`src/rtl/alu_arb_pkg.sv`:
```
// Shared definitions for the three-requester ALU arbiter.
package alu_arb_pkg;

  localparam int NREQ      = 3;
  localparam int WIDTH_DEF = 8;
  localparam int OPW_DEF   = 3;

  typedef enum logic {
    IDLE = 1'b0,
    EXEC = 1'b1
  } state_t;

  // Round-robin pointer value after a grant: one past the winner, wrapping at 3.
  function automatic logic [1:0] ptr_after(input logic [NREQ-1:0] grant);
    logic [1:0] nxt;
    nxt = 2'd0;
    if (grant[0]) nxt = 2'd1;
    if (grant[1]) nxt = 2'd2;
    if (grant[2]) nxt = 2'd0;
    return nxt;
  endfunction

endpackage

```
`src/rtl/rr_pick3.sv`:
```
// Combinational round-robin picker: searches p, p+1, p+2 (mod 3), first hit wins.
module rr_pick3
  import alu_arb_pkg::*;
(
  input  logic [NREQ-1:0] req,
  input  logic [1:0]      p,
  output logic [NREQ-1:0] grant,
  output logic            any
);

  // Priority search starting at the pointer position.
  always_comb begin
    grant = '0;
    case (p)
      2'd1: begin
        if      (req[1]) grant = 3'b010;
        else if (req[2]) grant = 3'b100;
        else if (req[0]) grant = 3'b001;
      end
      2'd2: begin
        if      (req[2]) grant = 3'b100;
        else if (req[0]) grant = 3'b001;
        else if (req[1]) grant = 3'b010;
      end
      default: begin
        if      (req[0]) grant = 3'b001;
        else if (req[1]) grant = 3'b010;
        else if (req[2]) grant = 3'b100;
      end
    endcase
  end

  assign any = |req;

endmodule

```
`src/rtl/alu_share_arb3.sv`:
```
// Shares one external combinational ALU among three requesters.
// Each operation takes two cycles: IDLE grants and loads operands, EXEC holds
// them stable for the ALU and the result is captured on the way back to IDLE.
module alu_share_arb3
  import alu_arb_pkg::*;
#(
  parameter int WIDTH = WIDTH_DEF,
  parameter int OPW   = OPW_DEF
) (
  input  logic                  clk,
  input  logic                  rst,
  input  logic [NREQ-1:0]       req,
  input  logic [NREQ*OPW-1:0]   req_op,
  input  logic [NREQ*WIDTH-1:0] req_a,
  input  logic [NREQ*WIDTH-1:0] req_b,
  output logic [NREQ-1:0]       ack,
  output logic [OPW-1:0]        alu_op,
  output logic [WIDTH-1:0]      alu_a,
  output logic [WIDTH-1:0]      alu_b,
  input  logic [WIDTH-1:0]      alu_y,
  output logic [NREQ-1:0]       rsp_valid,
  output logic [WIDTH-1:0]      rsp_data,
  output logic                  busy
);

  state_t           r_state;
  logic [1:0]       r_ptr;
  logic [NREQ-1:0]  r_ack;
  logic [NREQ-1:0]  r_rsp_valid;
  logic [OPW-1:0]   r_op;
  logic [WIDTH-1:0] r_a;
  logic [WIDTH-1:0] r_b;
  logic [WIDTH-1:0] r_y;

  logic [NREQ-1:0]  w_grant;
  logic             w_any;
  logic [OPW-1:0]   w_sel_op;
  logic [WIDTH-1:0] w_sel_a;
  logic [WIDTH-1:0] w_sel_b;

  rr_pick3 u_pick (
    .req   (req),
    .p     (r_ptr),
    .grant (w_grant),
    .any   (w_any)
  );

  // Route the winning requester's fields toward the operand registers.
  always_comb begin
    w_sel_op = '0;
    w_sel_a  = '0;
    w_sel_b  = '0;
    for (int i = 0; i < NREQ; i++) begin
      if (w_grant[i]) begin
        w_sel_op = req_op[i*OPW +: OPW];
        w_sel_a  = req_a[i*WIDTH +: WIDTH];
        w_sel_b  = req_b[i*WIDTH +: WIDTH];
      end
    end
  end

  // Two-state sequencer; ack marks the EXEC cycle, rsp_valid the cycle after.
  // The ack register doubles as the record of who owns the in-flight operation.
  always_ff @(posedge clk) begin
    if (rst) begin
      r_state     <= IDLE;
      r_ptr       <= 2'd0;
      r_ack       <= '0;
      r_rsp_valid <= '0;
      r_op        <= '0;
      r_a         <= '0;
      r_b         <= '0;
      r_y         <= '0;
    end else begin
      case (r_state)
        IDLE: begin
          r_rsp_valid <= '0;
          if (w_any) begin
            r_state <= EXEC;
            r_ptr   <= ptr_after(w_grant);
            r_ack   <= w_grant;
            r_op    <= w_sel_op;
            r_a     <= w_sel_a;
            r_b     <= w_sel_b;
          end
        end
        EXEC: begin
          r_y         <= alu_y;
          r_rsp_valid <= r_ack;
          r_ack       <= '0;
          r_state     <= IDLE;
        end
        default: r_state <= IDLE;
      endcase
    end
  end

  assign ack       = r_ack;
  assign rsp_valid = r_rsp_valid;
  assign rsp_data  = r_y;
  assign alu_op    = r_op;
  assign alu_a     = r_a;
  assign alu_b     = r_b;
  assign busy      = (r_state == EXEC);

endmodule

```
`config.mk`:
```
export PLATFORM = asap7
export DESIGN_NAME = alu_share_arb3
export DESIGN_NICKNAME = d
export VERILOG_FILES = /design/src/rtl/alu_arb_pkg.sv /design/src/rtl/rr_pick3.sv /design/src/rtl/alu_share_arb3.sv
export SDC_FILE = /design/constraint.sdc
export NUM_CORES = 1
export LEC_CHECK = 0
export BUFFER_PORTS_ARGS = -buffer_cell BUFx2_ASAP7_75t_R
export CAP_MARGIN = 40
export CORE_MARGIN = 1
export CORE_UTILIZATION = 44
export CORNER = WC
export CTS_BUF_LIST = BUFx16f_ASAP7_75t_R
export CTS_CLUSTER_DIAMETER = 25
export CTS_CLUSTER_SIZE = 25
export DETAILED_ROUTE_END_ITERATION = 8
export GPL_ROUTABILITY_DRIVEN = 0
export GPL_TIMING_DRIVEN = 0
export PLACE_DENSITY = 0.81
export SETUP_SLACK_MARGIN = 50.0
export SLEW_MARGIN = 25
export SYNTH_ARGS = -nofsm -noshare
export SYNTH_HDL_FRONTEND = slang
export SYNTH_HIERARCHICAL = 1
export SYNTH_MINIMUM_KEEP_SIZE = 0
export SYNTH_SLANG_ARGS = --single-unit
```
`constraint.sdc`:
```
# times in ps, capacitances in fF
create_clock -name clk -period 410 [get_ports clk]
set_clock_uncertainty 10 [all_clocks]
set_input_delay 123 -clock clk [delete_from_list [all_inputs] [get_ports clk]]
set_output_delay 123 -clock clk [all_outputs]
set_load 1 [all_outputs]
```
==> summary.txt, run 1 <==
Critical path
  • Buf/Inv on CP: 4
  • Max Fanout on Critical Path: 4
  • Critical path startpoint category: flip-flop
  • Critical path class: reg2reg
  • CP arrival: 462 ps
  • Most frequent CP cell: BUFx3
  • Crit-path max cell delay: 84 ps
  • Crit path max-delay family: buffers and inverters
  • Slowest stage cell, crit path: DFFHQNx1
  • CP cell instances: INVx2, BUFx6f, AO21x1, AOI221x1, BUFx3, NOR2x2, BUFx3, AND3x1, OA31x2
  • Worst setup EP type: flip-flop
  • WP data required: 437 ps

Timing
  • RSZ-0062 raised after global routing: true
  • Fmax: 2300 MHz
  • Final period utilization: 1.06
  • Setup-failing EPs final: 21
  • Measured slew at the worst slew-check pin: 92.5 ps
  • Max_slew headroom: 0.711
  • Setup ws final: -25.3 ps
  • Fin crit period: 435 ps
  • Fin Setup TNS: -405 ps
  • Fin. max-slew vios: 0
  • Final hold vios: 0

Place
  • Hpwl dp: 581 um
  • Placed cell areas: 40.9 um^2
  • Placed cell count: 416
  • Number of buffers added on ports: 103

Finish
  • Syn-to-layout area delta: 47.6%
  • Layout cell share with drive strength beyond 1: 0.605
  • Final Instance Area: 45.0 um^2
  • Nets@finish: 455
  • # diodes: 0
  • Final Non-Filler Cells: 445
  • Core Util, Final: 0.672

Global routing
  • Vias in the first global route: 2782
  • Largest net degree at the start of global routing: 11
  • Tot GR Track Use: 0.0887
  • Total gr overflow: 0
  • Global-route wire length before repair: 1220 um

CTS
  • Clock sink count: 36
  • Htree depth: 2
  • Clk Latency, worst-skew pair: 54 ps
  • CTS clk-pin slew, worst paths: 14 ps
  • Clk root buf: BUFx16f
  • Num CTS Buffers: 5
  • Clk buf depth: 2
  • CTS tree: done

Logic synthesis
  • Synth Net Count: 323
  • Mean Syn Cell Area: 0.120 um^2
  • Yosys warns: 33
  • Synth top area cells: DFFHQNx1 34%, OA31x2 10%, AND3x1 9.2%
  • Yosys reg bits: 36
  • Synthesized instance count: 253
  • Sequential area share after synthesis: 0.344
  • Unique cell type count in the Yosys netlist: 22
  • Top-area cell type share of the netlist area: 0.344
  • Post-synth top area cell: DFFHQNx1
  • Mapped cell area: 30.5 um^2
  • Async SR Flop Fraction: 0
  • Synth Flop Type: DFFHQNx1

Power and ir drop
  • Pwr Total: 282 uW
  • Worst vdd ir: 2320 uV
  • Static leakage: 0.598 uW
  • PwrDens: 6280 nW/um^2

Status
  • Run status: finished, violations left
  • Failing checks: negative setup slack

Detailed routing
  • Drt pass-1 iters: 2
  • Post-route DRC: 0
  • Final ANT Viol Nets: 0
  • Final WL: 786 um
  • WL per Instance: 1.77 um
  • Via count: 2716
  • Starting DRT DRC Count: 64
  • Number of vias per cell: 6.10

Floorplan
  • IO Pins: 104
  • Initial Util: 0.455
  • Die Area: 107 um^2
  • Die width: 10.3 um
  • Area of the core: 66.9 um^2
  • # rows: 30
  • Die Span Y: 10.3 um

Job
  • Max Cap Violations: 0

Hold path
  • Type of the worst min-delay path: in2reg
==> routing by layer <==
metal  vias up  routed length, um  track usage
M1        1106                  -            -
M2        1359                272        0.166
M3         179                356        0.170
M4          72                 94       0.0487
M5           0                 62       0.0514
M6           0                  0            0
M7           -                  0            0
==> cell usage in the layout, fill, tap and decap left out, drive strengths merged <==
cell    count
OA21       15
OR2         9
OAI22       1
AND2        7
AOI221      1
OA31       14
AND3       32
AO21       31
NAND2       1
NOR2        7
AOI21       1
OA211      15
INV        46
DFFHQN     36
BUF       161
OR3         3
AO32        5
==> area by class of cell <==
cell class                 count  area (um^2)
clock buffer                   5         1.60
buffer                        32         3.63
fill                         376         21.9
sequential                    36         10.5
inverter                      43         2.30
tap                           60         1.75
clock inverter                 2        0.117
timing repair inverter         1       0.0583
multi-input combinational    142         15.6
timing repair buffer         124         9.40
==> sequential cells by signal, indices dropped and copies added, names as in the netlist <==
name / count
ack: 3
alu_a: 8
alu_b: 8
alu_op: 3
busy: 1
r_ptr: 2
rsp_data: 8
rsp_valid: 3
==> Yosys cell counts, types with 2 or more instances <==
library cell / count
OR3x1: 3
DFFHQNx1: 36
BUFx3: 4
BUFx6f: 2
AND3x1: 32
BUFx2: 25
AND2x2: 6
OA31x2: 14
INVx1: 40
OA21x2: 15
AO32x1: 5
OR2x2: 9
INVx2: 3
AO21x1: 31
NOR2x1: 7
OA211x2: 15
==> report_power, final <==
group	leakage [uW]	internal (uW)	switching, uW
logic	0.462	50.7	35.6
clock network	0.0368	66.6	33.4
registers	0.0991	93.2	2.37
total	0.598	210	71.4
==> cell families (layout without fill, tap and decap cells) <==
group	count (synthesis)	count (layout)	share of synthesized area
AO/OA/AOI/OAI	83	83	0.332
AND/OR/NAND/NOR	59	59	0.171
flip-flops	36	36	0.344
buffers and inverters	75	207	0.153
==> repair_timing <==
action / in CTS / in global routing
hold buffers: 0 / 0
pin swaps: 9 / 13
gates resized for setup: 19 / 6
gates cloned: 5 / 1
setup endpoints to repair: 25 / 25
setup buffers: 11 / 5
==> through the flow <==
stage	hold slack, ps	worst slack [ps]
CTS	76.6	-21.7
global placement	78.7	-71.6
global route	76.9	-38.1
floorplan	76.0	-12.4
finish	77.7	-25.3
detailed placement	79.0	-74.1
==> worst paths after layout <==
check | from | endpoint | slack, ps | cells after the start
worst max-delay path | r_ptr[1] | alu_b[4] | -25 | 9
worst min-delay path | rst | r_ptr[1] | 78 | 2
worst max register to register | r_ptr[1] | alu_b[4] | -25 | 9
worst min register to register | ack[0] | rsp_valid[0] | 79 | 1
Power figures use the tool's default switching activity.
==> run 2, diff against run 1 <==
--- a/config.mk
+++ b/config.mk
@@ -10,9 +10,7 @@
 export CORE_MARGIN = 1
 export CORE_UTILIZATION = 44
 export CORNER = WC
-export CTS_BUF_LIST = BUFx16f_ASAP7_75t_R
 export CTS_CLUSTER_DIAMETER = 25
-export CTS_CLUSTER_SIZE = 25
 export DETAILED_ROUTE_END_ITERATION = 8
 export GPL_ROUTABILITY_DRIVEN = 0
 export GPL_TIMING_DRIVEN = 0
==> summary.txt, run 2 (synthesis results as in run 1) <==
Status
  • Run status: finished, violations left
  • Failing checks: negative setup slack

Power and ir drop
  • Switching power: 64.3 uW
  • Switching share of power: 0.284
  • Internal power: 161 uW
  • Reg power frac: 0.415
  • Logic pwr share: 0.396
  • Clock share of power: 0.189
  • PwrDens: 5060 nW/um^2
  • Static leakage: 0.591 uW
  • Worst vdd ir: 1520 uV
  • Pwr Total: 226 uW

Timing
  • Max_slew headroom: 0.712
  • Setup-failing EPs final: 21
  • Final hold vios: 0
  • Setup ws final: -27.2 ps
  • Measured slew at the worst slew-check pin: 92.2 ps
  • Final period utilization: 1.07
  • Min Hold Slack: 45.9 ps
  • Fmax: 2290 MHz
  • RSZ-0062 raised after global routing: true
  • Fin crit period: 437 ps
  • Fin. max-slew vios: 0

CTS
  • Htree depth: 2
  • CTS Hold Bufs: 0
  • Num CTS Buffers: 5
  • CTS tree: done
  • Clk Latency, worst-skew pair: 76 ps
  • Clk root buf: BUFx2
  • Clk buf depth: 2
  • CTS clk-pin slew, worst paths: 50 ps
  • Clock sink count: 36

Floorplan
  • Die Span Y: 10.3 um
  • Area of the core: 66.9 um^2
  • # rows: 30
  • IO Pins: 104
  • Die width: 10.3 um
  • Die Area: 107 um^2
  • Initial Util: 0.455

Critical path
  • Max Fanout on Critical Path: 7
  • CP arrival: 505 ps
  • Crit-path max cell delay: 95 ps
  • WP depth: 10
  • Buf/Inv on CP: 5
  • Most frequent CP cell: INVx2
  • Worst setup EP type: flip-flop
  • Critical path startpoint category: flip-flop
  • Slowest stage cell, crit path: DFFHQNx1
  • WP data required: 478 ps
  • Crit path max-delay family: buffers and inverters
  • Critical path class: reg2reg
  • Register-to-Register Path Depth: 10
  • CP cell instances: INVx2, INVx2, OR3x1, OA211x2, BUFx6f, BUFx12f, AND2x4, AO21x1, AO32x1, BUFx3

Place
  • Number of buffers added on ports: 103
  • Hpwl dp: 581 um
  • Dpl ws: -74.1 ps
  • Placed cell count: 416

Detailed routing
  • WL per Instance: 1.71 um
  • Via count: 2773
  • Number of vias per cell: 6.13
  • Final WL: 773 um
  • Final ANT Viol Nets: 0
  • M3 routed WL: 347 um
  • M4 WL post-DR: 91 um
  • Post-route DRC: 0
  • Drt pass-1 iters: 2
  • Starting DRT DRC Count: 70
  • WL M2: 269 um

Global routing
  • Total gr overflow: 0
  • Largest net degree at the start of global routing: 11
  • Tot GR Track Use: 0.0864
  • Vias in the first global route: 2746
  • Global-route wire length before repair: 1200 um

Finish
  • Layout cell share with drive strength beyond 1: 0.615
  • # fillers: 376
  • Core Util, Final: 0.668
  • Most frequent cells in the layout: 133 x BUFx2, 36 x DFFHQNx1, 35 x INVx1
  • # diodes: 0
  • Nets@finish: 462
  • Leading cell type in the layout, fill and taps excluded: BUFx2
  • Final Non-Filler Cells: 452
  • Syn-to-layout area delta: 46.7%

Hold path
  • WHS Path Cells: 2
  • Type of the worst min-delay path: in2reg

Job
  • Max Cap Violations: 0
==> run 2: cell types whose count changed in the layout (fill, tap and decap cells not counted) <==
cell	before	now
INVx1	36	35
BUFx6f	12	15
BUFx4f	1	3
INVx2	5	3
BUFx16f	5	0
BUFx2	128	133
BUFx3	12	17
==> run 2: final timing paths <==
kind	slack, ps	start	endpoint
setup / recovery	-27	r_ptr[1]	alu_b[0]
setup reg to reg	-27	r_ptr[1]	alu_b[0]
hold / removal	46	rst	r_ptr[1]
hold reg to reg	93	r_ptr[1]	r_ptr[1]
==> run 2: layout make-up <==
type	instances	area [um^2]	share of cell area
flip-flops and latches	36	10.5	0.235
well taps	60	1.75	0.0392
plain buffers	32	3.69	0.0825
clock buffers	7	0.598	0.0134
repair buffers	132	10.2	0.229
multi-input cells	142	15.6	0.349
inverters	43	2.32	0.0519
==> run 2: routing by layer <==
metal,share of wire,vias to the layer above,GRT usage
M1,-,1120,-
M3,0.45,187,0.164
M6,0,0,0
M2,0.35,1396,0.166
M7,0,-,0
M5,0.084,0,0.0498
M4,0.12,70,0.0449
==> run 2: power by group through the flow <==
stage	clock network, uW	registers [uW]	logic, uW
final	42.8	93.8	89.7
after global routing	46.3	94.2	93.2
after CTS	43.7	93.8	85.7
after detailed placement	0	97.8	77.7
after global placement	0	97.8	77.0
after floorplan	0	97.5	55.3
==> run 2: metrics by stage <==
| step | cell area [um^2] | setup TNS [ps] |
|---|---|---|
| final | 44.7 | -245 |
| after global routing | 44.7 | -474 |
| after CTS | 43.5 | -203 |
| after detailed placement | 40.9 | -1313 |
| after global placement | 40.9 | -1289 |
| after floorplan | 31.6 | -36.7 |
==> run 2: repair_timing <==
item                                    in CTS  in global routing
setup buffers                               14                 10
gates cloned                                 3                  2
resized for setup                           28                 12
pin swaps                                   14                 14
endpoints found under the setup margin      28                 30
==> run 3, diff against run 2 <==
--- a/config.mk
+++ b/config.mk
@@ -7,13 +7,13 @@
 export LEC_CHECK = 0
 export BUFFER_PORTS_ARGS = -buffer_cell BUFx2_ASAP7_75t_R
 export CAP_MARGIN = 40
+export CORE_ASPECT_RATIO = 1.75
 export CORE_MARGIN = 1
 export CORE_UTILIZATION = 44
 export CORNER = WC
 export CTS_CLUSTER_DIAMETER = 25
 export DETAILED_ROUTE_END_ITERATION = 8
 export GPL_ROUTABILITY_DRIVEN = 0
-export GPL_TIMING_DRIVEN = 0
 export PLACE_DENSITY = 0.81
 export SETUP_SLACK_MARGIN = 50.0
 export SLEW_MARGIN = 25
==> constraint.sdc (replaced) <==
# times in ps, capacitances in fF
create_clock -name clk -period 410 [get_ports clk]
set_clock_uncertainty 10 [all_clocks]
set_input_delay 82 -clock clk [delete_from_list [all_inputs] [get_ports clk]]
set_output_delay 82 -clock clk [all_outputs]
set_load 1 [all_outputs]
==> summary.txt, run 3 (synthesis results as in run 1) <==
Power and ir drop
  • Worst vdd ir: 2270 uV
  • Pwr Total: 242 uW
  • PwrDens: 5910 nW/um^2
  • Static leakage: 0.489 uW

CTS
  • CTS clk-pin slew, worst paths: 37 ps
  • Clk root buf: BUFx4
  • CTS tree: done
  • Clock sink count: 36
  • Htree depth: 2
  • Clk Latency, worst-skew pair: 81 ps
  • Clk buf depth: 2
  • Num CTS Buffers: 5

Floorplan
  • Die Span Y: 13.0 um
  • Die Area: 108 um^2
  • Die width: 8.29 um
  • Initial Util: 0.450
  • # rows: 40
  • Area of the core: 67.7 um^2
  • IO Pins: 104

Place
  • Hpwl dp: 586 um
  • Dpl ws: 1.48 ps
  • Number of buffers added on ports: 103

Detailed routing
  • Number of vias per cell: 6.15
  • Drt pass-1 iters: 2
  • Via count: 2644
  • Starting DRT DRC Count: 38
  • WL per Instance: 1.78 um
  • Final WL: 765 um
  • Post-route DRC: 0
  • Final ANT Viol Nets: 0

Job
  • Max Cap Violations: 0

Critical path
  • WP data required: 462 ps
  • Max Fanout on Critical Path: 6
  • Critical path class: reg2reg
  • R2r startpoint: r_ptr[1]
  • Critical path startpoint category: flip-flop
  • Worst setup EP type: flip-flop
  • Crit path from: r_ptr[1]
  • CP arrival: 450 ps

Global routing
  • Global-route wire length before repair: 1170 um
  • Tot GR Track Use: 0.0877
  • Total gr overflow: 0
  • Vias in the first global route: 2758
  • Largest net degree at the start of global routing: 22

Timing
  • Max_slew headroom: 0.677
  • Measured slew at the worst slew-check pin: 103 ps
  • Fmax: 2510 MHz
  • Final hold vios: 0
  • RSZ-0062 raised after global routing: true
  • Fin. max-slew vios: 0
  • Setup-failing EPs final: 0
  • Setup ws final: 11.8 ps
  • Final period utilization: 0.971
  • Fin crit period: 398 ps

Hold path
  • Hold Crit Start: rst
  • Type of the worst min-delay path: in2reg

Finish
  • Syn-to-layout area delta: 34.6%
  • Leading cell type in the layout, fill and taps excluded: BUFx2
  • Most frequent cells in the layout: 109 x BUFx2, 37 x INVx1, 35 x DFFHQNx1
  • Layout cell share with drive strength beyond 1: 0.563
  • # diodes: 0
  • Nets@finish: 419

Status
  • Run status: finished, final reports clean
-- run 3: changes by cell type in the layout (fill, tap and decap cells not counted), sizes merged --
| cell | delta |
|---|---|
| BUF | -44 |
| INV | +1 |
| OA211 | +1 |
-- run 3: final cells by class --
| cell class | instances | area [um^2] |
|---|---|---|
| clock buffer | 7 | 1.15 |
| clock inverter | 1 | 0.0729 |
| fill | 375 | 26.6 |
| inverter | 43 | 2.01 |
| multi-input combinational | 143 | 15.7 |
| sequential | 36 | 10.5 |
| tap | 80 | 2.33 |
| timing repair buffer | 120 | 9.26 |
-- run 3: power breakdown --
part	total, uW	leakage [uW]	internal, uW	switching [uW]
Clock	74.8	0.0235	45.1	29.7
Combinational	73.1	0.365	40.4	32.4
Sequential	94.4	0.0997	91.9	2.46
-- run 3: path summary, 6_finish.rpt --
| kind | to | slack, ps | cells past startpoint |
|---|---|---|---|
| worst max-delay path | alu_b[5] | 12 | 8 |
| worst min-delay path | r_ptr[1] | 4 | 2 |
| worst max register to register | alu_b[5] | 12 | 8 |
| worst min register to register | rsp_valid[1] | 78 | 1 |
-- run 3: per-stage QoR --
stage | TNS (ps) | utilization | cells | area (um^2) | hold slack, ps
finish | 0 | 0.606 | 430 | 41.0 | 3.60
detailed placement | 0 | 0.577 | 417 | 39.1 | 78.8
floorplan | -35.5 | - | 253 | 31.2 | 63.3
global route | -0.165 | 0.606 | 430 | 41.0 | 0.903
global placement | 0 | 0.577 | 417 | 39.1 | 80.2
CTS | 0 | 0.605 | 429 | 40.9 | 3.73
-- run 3: metal layers --
layer  vias up  track usage  routed length, um
M7           -            0                  0
M6           0            0                  0
M5           0       0.0593                 77
M4          77       0.0328                 73
M3         199        0.196                400
M2        1330        0.140                213
M1        1038            -                  -
-- run 3: timing repair --
item	CTS	global route
gates resized for setup	8	3
hold buffers	0	0
setup buffers	2	1
endpoints found under the setup margin	23	24
pin swaps	18	2
gates cloned	2	0
-- run 3: worst max-delay path, stage by stage (launching register included) --
cell      delay, ps
DFFHQNx1         93
INVx2            28
INVx2            19
AND3x1           27
OA21x2           50
NOR2x2           30
BUFx6f           38
AND3x1           40
OA31x2           42
